[config.mk]
export PLATFORM = ihp-sg13g2
export DESIGN_NAME = gray_counter
export DESIGN_NICKNAME = d
export VERILOG_FILES = /design/src/rtl/gray_pkg.sv /design/src/rtl/bin2gray_enc.sv /design/src/rtl/gray_counter.sv
export SDC_FILE = /design/constraint.sdc
export NUM_CORES = 1
export LEC_CHECK = 0
export ABC_AREA = 1
export BUFFER_PORTS_ARGS = -buffer_cell sg13g2_buf_2
export CAP_MARGIN = 20
export CORE_MARGIN = 20
export CORE_UTILIZATION = 45
export CTS_CLUSTER_SIZE = 7
export DETAILED_ROUTE_END_ITERATION = 8
export HOLD_SLACK_MARGIN = 0.03
export PLACE_DENSITY_LB_ADDON = 0.08
export SKIP_LAST_GASP = 1
export SLEW_MARGIN = 15
export SYNTH_ARGS = -nofsm -noshare
export SYNTH_HDL_FRONTEND = slang
export SYNTH_HIERARCHICAL = 1
export SYNTH_SLANG_ARGS = --single-unit
[constraint.sdc]
create_clock -name clk -period 1.05 [get_ports clk]
set_input_delay 0.105 -clock clk [delete_from_list [all_inputs] [get_ports clk]]
set_output_delay 0.105 -clock clk [all_outputs]
set_load 0.03 [all_outputs]
[src/rtl/gray_pkg.sv]
// ---------------------------------------------------------------------------
// gray_pkg
// Shared definitions for the Gray-coded counter and its consumers.
//   DEFAULT_SIZE : default count width used by gray_counter
//   MAX_SIZE     : widest count the helper functions handle
//   bin2gray()   : binary -> reflected Gray code
//   gray2bin()   : reflected Gray code -> binary
// Both helpers work on MAX_SIZE-bit values; narrower counts are passed in
// zero-extended, which leaves the result correct in the low SIZE bits.
// ---------------------------------------------------------------------------
package gray_pkg;

  localparam int DEFAULT_SIZE = 8;
  localparam int MAX_SIZE     = 32;

  function automatic logic [MAX_SIZE-1:0] bin2gray(input logic [MAX_SIZE-1:0] b);
    return b ^ (b >> 1);
  endfunction

  // Each binary bit is the XOR of all Gray bits at and above it, so walk
  // from the MSB down carrying the running parity.
  function automatic logic [MAX_SIZE-1:0] gray2bin(input logic [MAX_SIZE-1:0] g);
    logic [MAX_SIZE-1:0] b;
    b[MAX_SIZE-1] = g[MAX_SIZE-1];
    for (int i = MAX_SIZE - 2; i >= 0; i--) begin
      b[i] = b[i+1] ^ g[i];
    end
    return b;
  endfunction

endpackage

[src/rtl/bin2gray_enc.sv]
// ---------------------------------------------------------------------------
// bin2gray_enc
// Combinational binary-to-Gray encoder.
//   bin  in  SIZE  binary value
//   gray out SIZE  bin ^ (bin >> 1)
// ---------------------------------------------------------------------------
module bin2gray_enc
  import gray_pkg::*;
#(
  parameter int SIZE = DEFAULT_SIZE
) (
  input  logic [SIZE-1:0] bin,
  output logic [SIZE-1:0] gray
);

  logic [MAX_SIZE-1:0] gray_wide;

  // Zero extension keeps the top Gray bit equal to the top binary bit.
  assign gray_wide = bin2gray(MAX_SIZE'(bin));
  assign gray      = gray_wide[SIZE-1:0];

endmodule

[src/rtl/gray_counter.sv]
// ---------------------------------------------------------------------------
// gray_counter
// Registered up/down counter producing a binary count and its Gray code.
// Every output comes straight from a flop; gray and flags are computed from
// the next binary value so they always agree with bin.
//   clk      in  1     rising-edge clock
//   rst_n    in  1     asynchronous active-low reset
//   en       in  1     count enable, one step per cycle
//   up       in  1     1 = increment, 0 = decrement (used only when en=1)
//   load     in  1     synchronous load, wins over en
//   load_bin in  SIZE  value loaded into bin
//   gray     out SIZE  registered Gray count
//   bin      out SIZE  registered binary count
//   at_max   out 1     bin is all ones
//   at_min   out 1     bin is zero
//   wrapped  out 1     one-cycle pulse after crossing an end (WRAP=1 only)
// Parameters: SIZE (2..32), WRAP (1 = wrap, 0 = saturate).
// ---------------------------------------------------------------------------
module gray_counter
  import gray_pkg::*;
#(
  parameter int SIZE = DEFAULT_SIZE,
  parameter bit WRAP = 1'b1
) (
  input  logic            clk,
  input  logic            rst_n,
  input  logic            en,
  input  logic            up,
  input  logic            load,
  input  logic [SIZE-1:0] load_bin,
  output logic [SIZE-1:0] gray,
  output logic [SIZE-1:0] bin,
  output logic            at_max,
  output logic            at_min,
  output logic            wrapped
);

  // One extra bit on each side of the adder exposes carry/borrow, which is
  // exactly the "crossed an end of the range" indicator.
  logic [SIZE:0]   inc_ext;
  logic [SIZE:0]   dec_ext;
  logic [SIZE-1:0] bin_next;
  logic [SIZE-1:0] gray_next;
  logic            wrapped_next;

  assign inc_ext = {1'b0, bin} + {{SIZE{1'b0}}, 1'b1};
  assign dec_ext = {1'b0, bin} - {{SIZE{1'b0}}, 1'b1};

  always_comb begin
    // NOTE: defaults first so every path assigns every output; a missing
    // branch would otherwise infer a latch.
    bin_next     = bin;
    wrapped_next = 1'b0;
    if (load) begin
      bin_next = load_bin;
    end else if (en) begin
      if (up) begin
        // In saturate mode a carry means "already at the top": hold.
        if (!inc_ext[SIZE] || WRAP) bin_next = inc_ext[SIZE-1:0];
        wrapped_next = inc_ext[SIZE] & WRAP;
      end else begin
        if (!dec_ext[SIZE] || WRAP) bin_next = dec_ext[SIZE-1:0];
        wrapped_next = dec_ext[SIZE] & WRAP;
      end
    end
  end

  bin2gray_enc #(
    .SIZE (SIZE)
  ) u_enc (
    .bin  (bin_next),
    .gray (gray_next)
  );

  // NOTE: every flop here is control/status state, so all of them take the
  // asynchronous reset; at_min resets high because bin resets to zero.
  always_ff @(posedge clk or negedge rst_n) begin
    if (!rst_n) begin
      bin     <= '0;
      gray    <= '0;
      at_max  <= 1'b0;
      at_min  <= 1'b1;
      wrapped <= 1'b0;
    end else begin
      // NOTE: non-blocking assignments so every flop samples pre-edge values.
      bin     <= bin_next;
      gray    <= gray_next;
      at_max  <= &bin_next;
      at_min  <= ~|bin_next;
      wrapped <= wrapped_next;
    end
  end

endmodule
==> results.md, run 1 <==
Outcome
• **status** complete, but fails checks
• **failing checks** setup timing

Worst setup path
• **sort of element at the start of the critical path** flop
• **Worst Setup End Kind** flop
• **critical path class** flop to flop
• **CP max FO** 8
• **CP Data Required Time** 1.13 ns
• **launch instance of the worst register-to-register path** bin[0]$_DFF_PN0_
• **worst endpoint data arrival time** 1.21 ns
• **FF-to-FF path depth** 10
• **critical path launch point** bin[0]$_DFF_PN0_
• **slack of the worst reg-to-reg path** -0.08 ns
• **Critical Path End** at_min$_DFF_PN1_
• **FF-to-FF End** at_min$_DFF_PN1_

Logic synthesis
• **cell area after synthesis** 2105 µm²
• **synthesized-area fraction occupied by ao, oa, aoi and oai cells** 2.845%
• **Mapped Avg Cell Area** 14.03 µm²
• **top cell type by total area after synthesis** dfrbpq_1
• **number of storage elements in the synthesis netlist** 19
• **dominant synthesized flop cell** dfrbpq_1
• **dominant combinational cell family by area after synthesis** simple AND/OR/NAND/NOR gates
• **sequential area share after synthesis** 44.22%
• **nets in the synthesized netlist** 163
• **area share of xor/xnor cells in the synthesized design** 6.897%
• **distinct cell type count of the synthesized netlist** 21
• **warning count from the yosys run** 4
• **most area-consuming cells after synthesis** dfrbpq_1 (44%), nand2_1 (15%), nand3_1 (8.6%), nand2_2 (5.7%), xor2_1 (5.5%)
• **cell count after synthesis** 150
• **area fraction in and, or, nand and nor cells after synthesis** 38.28%
• **area share of the largest cell type after synthesis** 44.22%
• **multiplexer share of the synthesized area** 0%
• **synth cell count leaders** nand2_1 (44), nand3_1 (20), dfrbpq_1 (19), inv_1 (15), nand2_2 (11)
• **most frequently used cell type in the post-synthesis netlist** nand2_1

GRT
• **Metal4 Resource Use GR** 0%
• **GR Metal2 Demand/Resource** 14.16%
• **grt peak-use layer** Metal2
• **global-route wire length before repair** 6868 µm
• **number of antenna violations at the first check in global routing** 0
• **pin count of the biggest net entering global routing** 9
• **Metal3 capacity usage during global routing** 7.708%
• **global routing usage summed across all routing layers** 5.253%
• **vias in the first global route** 1082
• **GRT overflow** 0

Final layout
• **diodes inserted** 0
• **signed area change from the synthesized netlist to the final layout** 25.60%
• **number of fillers in the final layout** 249
• **Final Non-Filler Cells** 211
• **share of post-route cells with drive strength above 1** 36.49%
• **Final #Nets** 223

Floorplanning
• **die area** 11750 µm²
• **tapcells inserted** 0
• **chip height** 108.4 µm
• **placeable core region** 4380 µm²
• **num rows** 17
• **number of top-level pins** 32
• **overall die width** 108.4 µm
• **initial core utilization** 48.05%

Place
• **post-detailed-placement half-perimeter wirelength** 3321 µm
• **cell total after placement** 196
• **final estimated routing congestion in global placement** 0.5137
• **Port-buffer cells** 31

Routing
• **initial detailed-routing violation count** 33
• **Metal4 WL** 102 µm
• **Metal3 wire length** 1724 µm
• **post-route Metal2 wirelength** 2347 µm
• **number of vias after detailed routing** 1093
• **remaining number of nets flagged by the antenna check after routing** 0
• **number of iterations in the first detailed-routing pass** 4
• **drt drc** 0
• **number of vias per cell after detailed routing** 5.180
• **Routed WL per cell** 19.78 µm
• **Total Wirelength** 4174 µm

Clocking
• **Clock Sinks** 19
• **H-tree levels** 2
• **TritonCTS clock tree** done
• **worst-case clock buffer depth** 2
• **cell at the root of the clock tree** buf_2
• **number of buffers created by CTS** 5
• **clock latency on the worst-skew pair** 0.19 ns
• **clock slew at the register clock pins of the worst setup and hold paths** 0.06 ns

STA
• **Relative slew margins** 90.35%
• **Max Clk Rate** 887.9 MHz
• **clock period minus worst slack** 1.126 ns
• **Worst Slack Setup Final** -0.07631 ns
• **setup TNS** -0.2681 ns
• **Final Hold Violating Endpoints** 0
• **clock skew after layout** 0.009869 ns
• **transition time at the pin with the least slew margin** 0.2420 ns
• **count of pins over their slew limit** 0
• **hold slack** 0.1198 ns
• **RSZ-0062 raised after global routing** true
• **number of max-fanout violations in the final report** 0
• **final worst path period share** 107.3%
• **Final setup viols** 5

Pwr
• **power per standard cell area** 709.6 nW/µm²
• **total power of the final layout** 1.876 mW
• **IR drop worst, VDD** 0.009347 V
• **leakage power** 121.5 nW

Hold path
• **worst min-delay path category** input port to asynchronous set/reset pin

Flow run
• **max capacitance violation total** 0

[cell families (layout without fill, tap and decap cells)]
kind of cell | count (synthesis) | after routing
XOR/XNOR | 10 | 10
AND/OR/NAND/NOR | 95 | 95
AO/OA/AOI/OAI | 6 | 6
flip-flops | 19 | 19
buffers and inverters | 20 | 81
[state kept, by name, summed over array words and instances, names as in the netlist]
signal	cells
at_max	1
at_min	1
bin	8
gray	8
wrapped	1
[cells in the final DEF, fill, tap and decap left out, drive strengths merged]
cell / n
nor2: 12
nor2b: 5
nand2: 55
xor2: 8
nand3: 20
dfrbpq: 19
inv: 17
xnor2: 2
o21ai: 2
a21oi: 4
nor3: 2
nand2b: 1
buf: 64
[power by group]
group | total, mW | internal (mW) | switching (mW)
Clock | 0.275 | 0.119 | 0.156
Combinational | 0.478 | 0.189 | 0.288
Sequential | 1.12 | 1.09 | 0.0356
[metal layers]
metal   up-vias  part of all wire (%)
Metal2      475                    56
Metal3       16                    41
Metal1      602                     -
Metal4        0                   2.4
Metal5        -                     0
[timing repair]
item | in CTS | in global routing
setup endpoints to repair | 9 | 15
hold buffers | 0 | 0
pin swaps | 7 | 6
setup buffers | 5 | 2
resized for setup | 10 | 5
[worst min-delay path by stage]
stage / to / slack [ns] / depth (start not counted)
floorplan: at_max$_DFF_PN0_ / 0.20 / 0
global placement: gray[7]$_DFF_PN0_ / 0.30 / 1
detailed placement: gray[7]$_DFF_PN0_ / 0.31 / 1
CTS: gray[7]$_DFF_PN0_ / 0.11 / 1
global route: gray[7]$_DFF_PN0_ / 0.09 / 1
finish: gray[7]$_DFF_PN0_ / 0.12 / 1
[final cells by class]
cell class	instances	area, µm²	share of cell area, %
timing repair buffer	57	493.5	18.67
clock buffer	7	59.88	2.265
inverter	16	90.72	3.432
sequential	19	939.9	35.55
clock inverter	1	5.443	0.2059
multi-input combinational	111	1054	39.88
[stage by stage]
step                      area, µm²  util [%]  worst slack (ns)
final                          2644     60.36          -0.07631
after global routing           2644     60.36           -0.1489
after CTS                      2602     59.40          -0.04528
after detailed placement       2464     56.26          -0.06284
after global placement         2464     56.26          -0.04664
after floorplan                2114         -           0.01822
[critical path, cell delays in order, from the launching register on]
cell and delay [ns]:
dfrbpq_2 0.25, nor2b_2 0.14, nand3_1 0.11, buf_1 0.09
nand2_1 0.04, a21oi_1 0.06, nand2_1 0.05, nand2_2 0.10
buf_1 0.10, nor2_2 0.05, nand2_1 0.05
Note: power is estimated with default switching activity, not from simulation.
==> inputs of run 2 (changes only) <==
--- a/config.mk
+++ b/config.mk
@@ -6,7 +6,7 @@
 export NUM_CORES = 1
 export LEC_CHECK = 0
 export ABC_AREA = 1
-export BUFFER_PORTS_ARGS = -buffer_cell sg13g2_buf_2
+export BUFFER_PORTS_ARGS = -buffer_cell sg13g2_buf_1
 export CAP_MARGIN = 20
 export CORE_MARGIN = 20
 export CORE_UTILIZATION = 45
==> run 2 against run 1 <==
Against the previous run: the flow still finishes with violations (setup timing); final cell count grew 0.47%; routed wire length is essentially flat; global-route usage barely moved; first-iteration DRC count grew 140%; utilization decreased by 0.29 points; critical path depth unchanged; non-clock buffer count is 1 higher; critical path type unchanged; design area is 0.48% lower; die area stayed put; flip-flop and latch count did not move; via count down 1.0%.
==> results.md, run 2 (synthesis results as in run 1) <==
GRT
• **number of antenna violations at the first check in global routing** 0
• **GRT overflow** 0
• **global-route wire length before repair** 6739 µm
• **global routing usage summed across all routing layers** 5.210%
• **vias in the first global route** 1034
• **pin count of the biggest net entering global routing** 9

Floorplanning
• **num rows** 17
• **tapcells inserted** 0
• **number of top-level pins** 32
• **placeable core region** 4380 µm²
• **overall die width** 108.4 µm
• **chip height** 108.4 µm
• **die area** 11750 µm²
• **initial core utilization** 48.05%

Clocking
• **H-tree levels** 2
• **number of buffers created by CTS** 5
• **worst-case clock buffer depth** 2
• **TritonCTS clock tree** done
• **Clock Sinks** 19
• **cell at the root of the clock tree** buf_2
• **clock slew at the register clock pins of the worst setup and hold paths** 0.06 ns
• **clock latency on the worst-skew pair** 0.19 ns

Final layout
• **most common cell after layout, fill and taps aside** buf_1
• **Final #Nets** 224
• **biggest regs** bin (8), gray (8)
• **diodes inserted** 0
• **leading cell types in the layout, fill and taps excluded** buf_1 (54), nand2_1 (32), nand2_2 (23)
• **signed area change from the synthesized netlist to the final layout** 25.00%
• **share of post-route cells with drive strength above 1** 26.42%

Pwr
• **total power of the final layout** 1.861 mW
• **Net Sw Frac** 26.12%
• **leakage power** 119.4 nW
• **fraction of power consumed by sequential logic** 60.4%
• **share of power burned in combinational logic** 25.0%
• **relative contribution of the clock network to total power** 14.7%
• **Internal Power** 1.375 mW
• **power per standard cell area** 707.3 nW/µm²
• **NetSw** 486.0 µW
• **IR drop worst, VDD** 0.004211 V

Routing
• **drt drc** 0
• **initial detailed-routing violation count** 79
• **number of iterations in the first detailed-routing pass** 4
• **post-route Metal2 wirelength** 2441 µm
• **number of vias after detailed routing** 1082
• **number of vias per cell after detailed routing** 5.104
• **remaining number of nets flagged by the antenna check after routing** 0
• **Top Layer Used** Metal4
• **Routed WL per cell** 19.71 µm
• **Metal4 WL** 131 µm
• **Total Wirelength** 4178 µm
• **Metal3 wire length** 1605 µm

Worst setup path
• **slack of the worst reg-to-reg path** -0.07 ns
• **FF-to-FF End** at_max$_DFF_PN0_
• **launch instance of the worst register-to-register path** bin[0]$_DFF_PN0_
• **worst endpoint data arrival time** 1.19 ns
• **FF-to-FF path depth** 10
• **CP max FO** 8
• **critical path class** flop to flop
• **CP Data Required Time** 1.12 ns
• **Worst Setup End Kind** flop
• **sort of element at the start of the critical path** flop

STA
• **Relative slew margins** 92.70%
• **Final setup viols** 6
• **clock skew after layout** 0.004985 ns
• **Worst Slack Setup Final** -0.07365 ns
• **count of pins over their slew limit** 0
• **number of max-fanout violations in the final report** 0
• **setup TNS** -0.2484 ns
• **transition time at the pin with the least slew margin** 0.1830 ns
• **final worst path period share** 107.0%
• **clock period minus worst slack** 1.124 ns
• **Final Hold Violating Endpoints** 0
• **RSZ-0062 raised after global routing** true
• **Max Clk Rate** 890.0 MHz

Hold path
• **launch instance of the worst min-delay path** load_bin[6]
• **worst min-delay path category** input port to flop
• **Min-Delay Endpoint** bin[6]$_DFF_PN0_
• **worst hold path cell count** 3

Place
• **post-detailed-placement half-perimeter wirelength** 3412 µm
• **final estimated routing congestion in global placement** 0.5100
• **Port-buffer cells** 31

Flow run
• **max capacitance violation total** 0

Outcome
• **failing checks** setup timing
• **status** complete, but fails checks

-- run 2: changes by cell type in the layout (fill, tap and decap cells not counted), sizes merged --
cell	delta
buf	+1
-- run 2: area by class of cell --
type                            instances  area (µm²)
Inverter                               16       90.72
Multi-Input combinational cell        111        1089
Fill cell                             258        1749
Sequential cell                        19       939.9
Clock buffer                            7       59.88
Timing Repair Buffer                   58       446.3
Clock inverter                          1       5.443
-- run 2: timing repair --
action                     CTS  global route
setup buffers                5             6
hold buffers                 0             0
pin swaps                    8             8
setup endpoints to repair    7            15
gates cloned                 0             0
gates resized for setup     12            12
-- run 2: worst max path at each step --
| stage | from | end | slack [ns] | depth (start not counted) |
|---|---|---|---|---|
| global route | bin[0]$_DFF_PN0_ | at_min$_DFF_PN1_ | -0.17 | 11 |
| floorplan | bin[0]$_DFF_PN0_ | at_max$_DFF_PN0_ | 0.02 | 9 |
| finish | bin[0]$_DFF_PN0_ | at_max$_DFF_PN0_ | -0.07 | 10 |
| detailed placement | up | at_max$_DFF_PN0_ | -0.09 | 11 |
| CTS | bin[0]$_DFF_PN0_ | at_min$_DFF_PN1_ | -0.04 | 10 |
| global placement | bin[1]$_DFF_PN0_ | at_max$_DFF_PN0_ | -0.03 | 9 |
-- run 2: critical path, cell delays in order, from the launching register on --
cell and delay (ns):
dfrbpq_2 0.22, buf_1 0.09, nor3_2 0.09, nand3_1 0.11, nand2_2 0.07, nand2_2 0.07, nor2b_2 0.08, nand2_2 0.06
nand2_2 0.06, nand3_1 0.10, nor2_2 0.06
-- run 2: metrics by stage --
step | instance area [µm²] | utilization, % | hold WS [ns] | worst slack (ns) | cells
2_1_floorplan | 2114 | - | 0.2020 | 0.01822 | 150
3_3_place_gp | 2410 | 55.01 | 0.3531 | -0.03065 | 196
3_5_place_dp | 2410 | 55.01 | 0.3546 | -0.09292 | 196
4_1_cts | 2558 | 58.41 | 0.1598 | -0.04169 | 209
5_1_grt | 2631 | 60.07 | 0.1627 | -0.1711 | 212
6_report | 2631 | 60.07 | 0.1652 | -0.07365 | 212
-- run 2: power groups by stage --
stage	combinational, mW	clock [mW]	sequential [mW]
floorplan	0.192	0	1.23
global placement	0.419	0	1.13
detailed placement	0.424	0	1.14
CTS	0.444	0.287	1.12
global route	0.509	0.317	1.13
finish	0.464	0.273	1.12
-- run 2: layer usage --
metal	track usage, %	up-vias
Metal2	15.09	449
Metal1	-	602
Metal3	6.779	31
Metal4	0.1214	0
Metal5	0	-
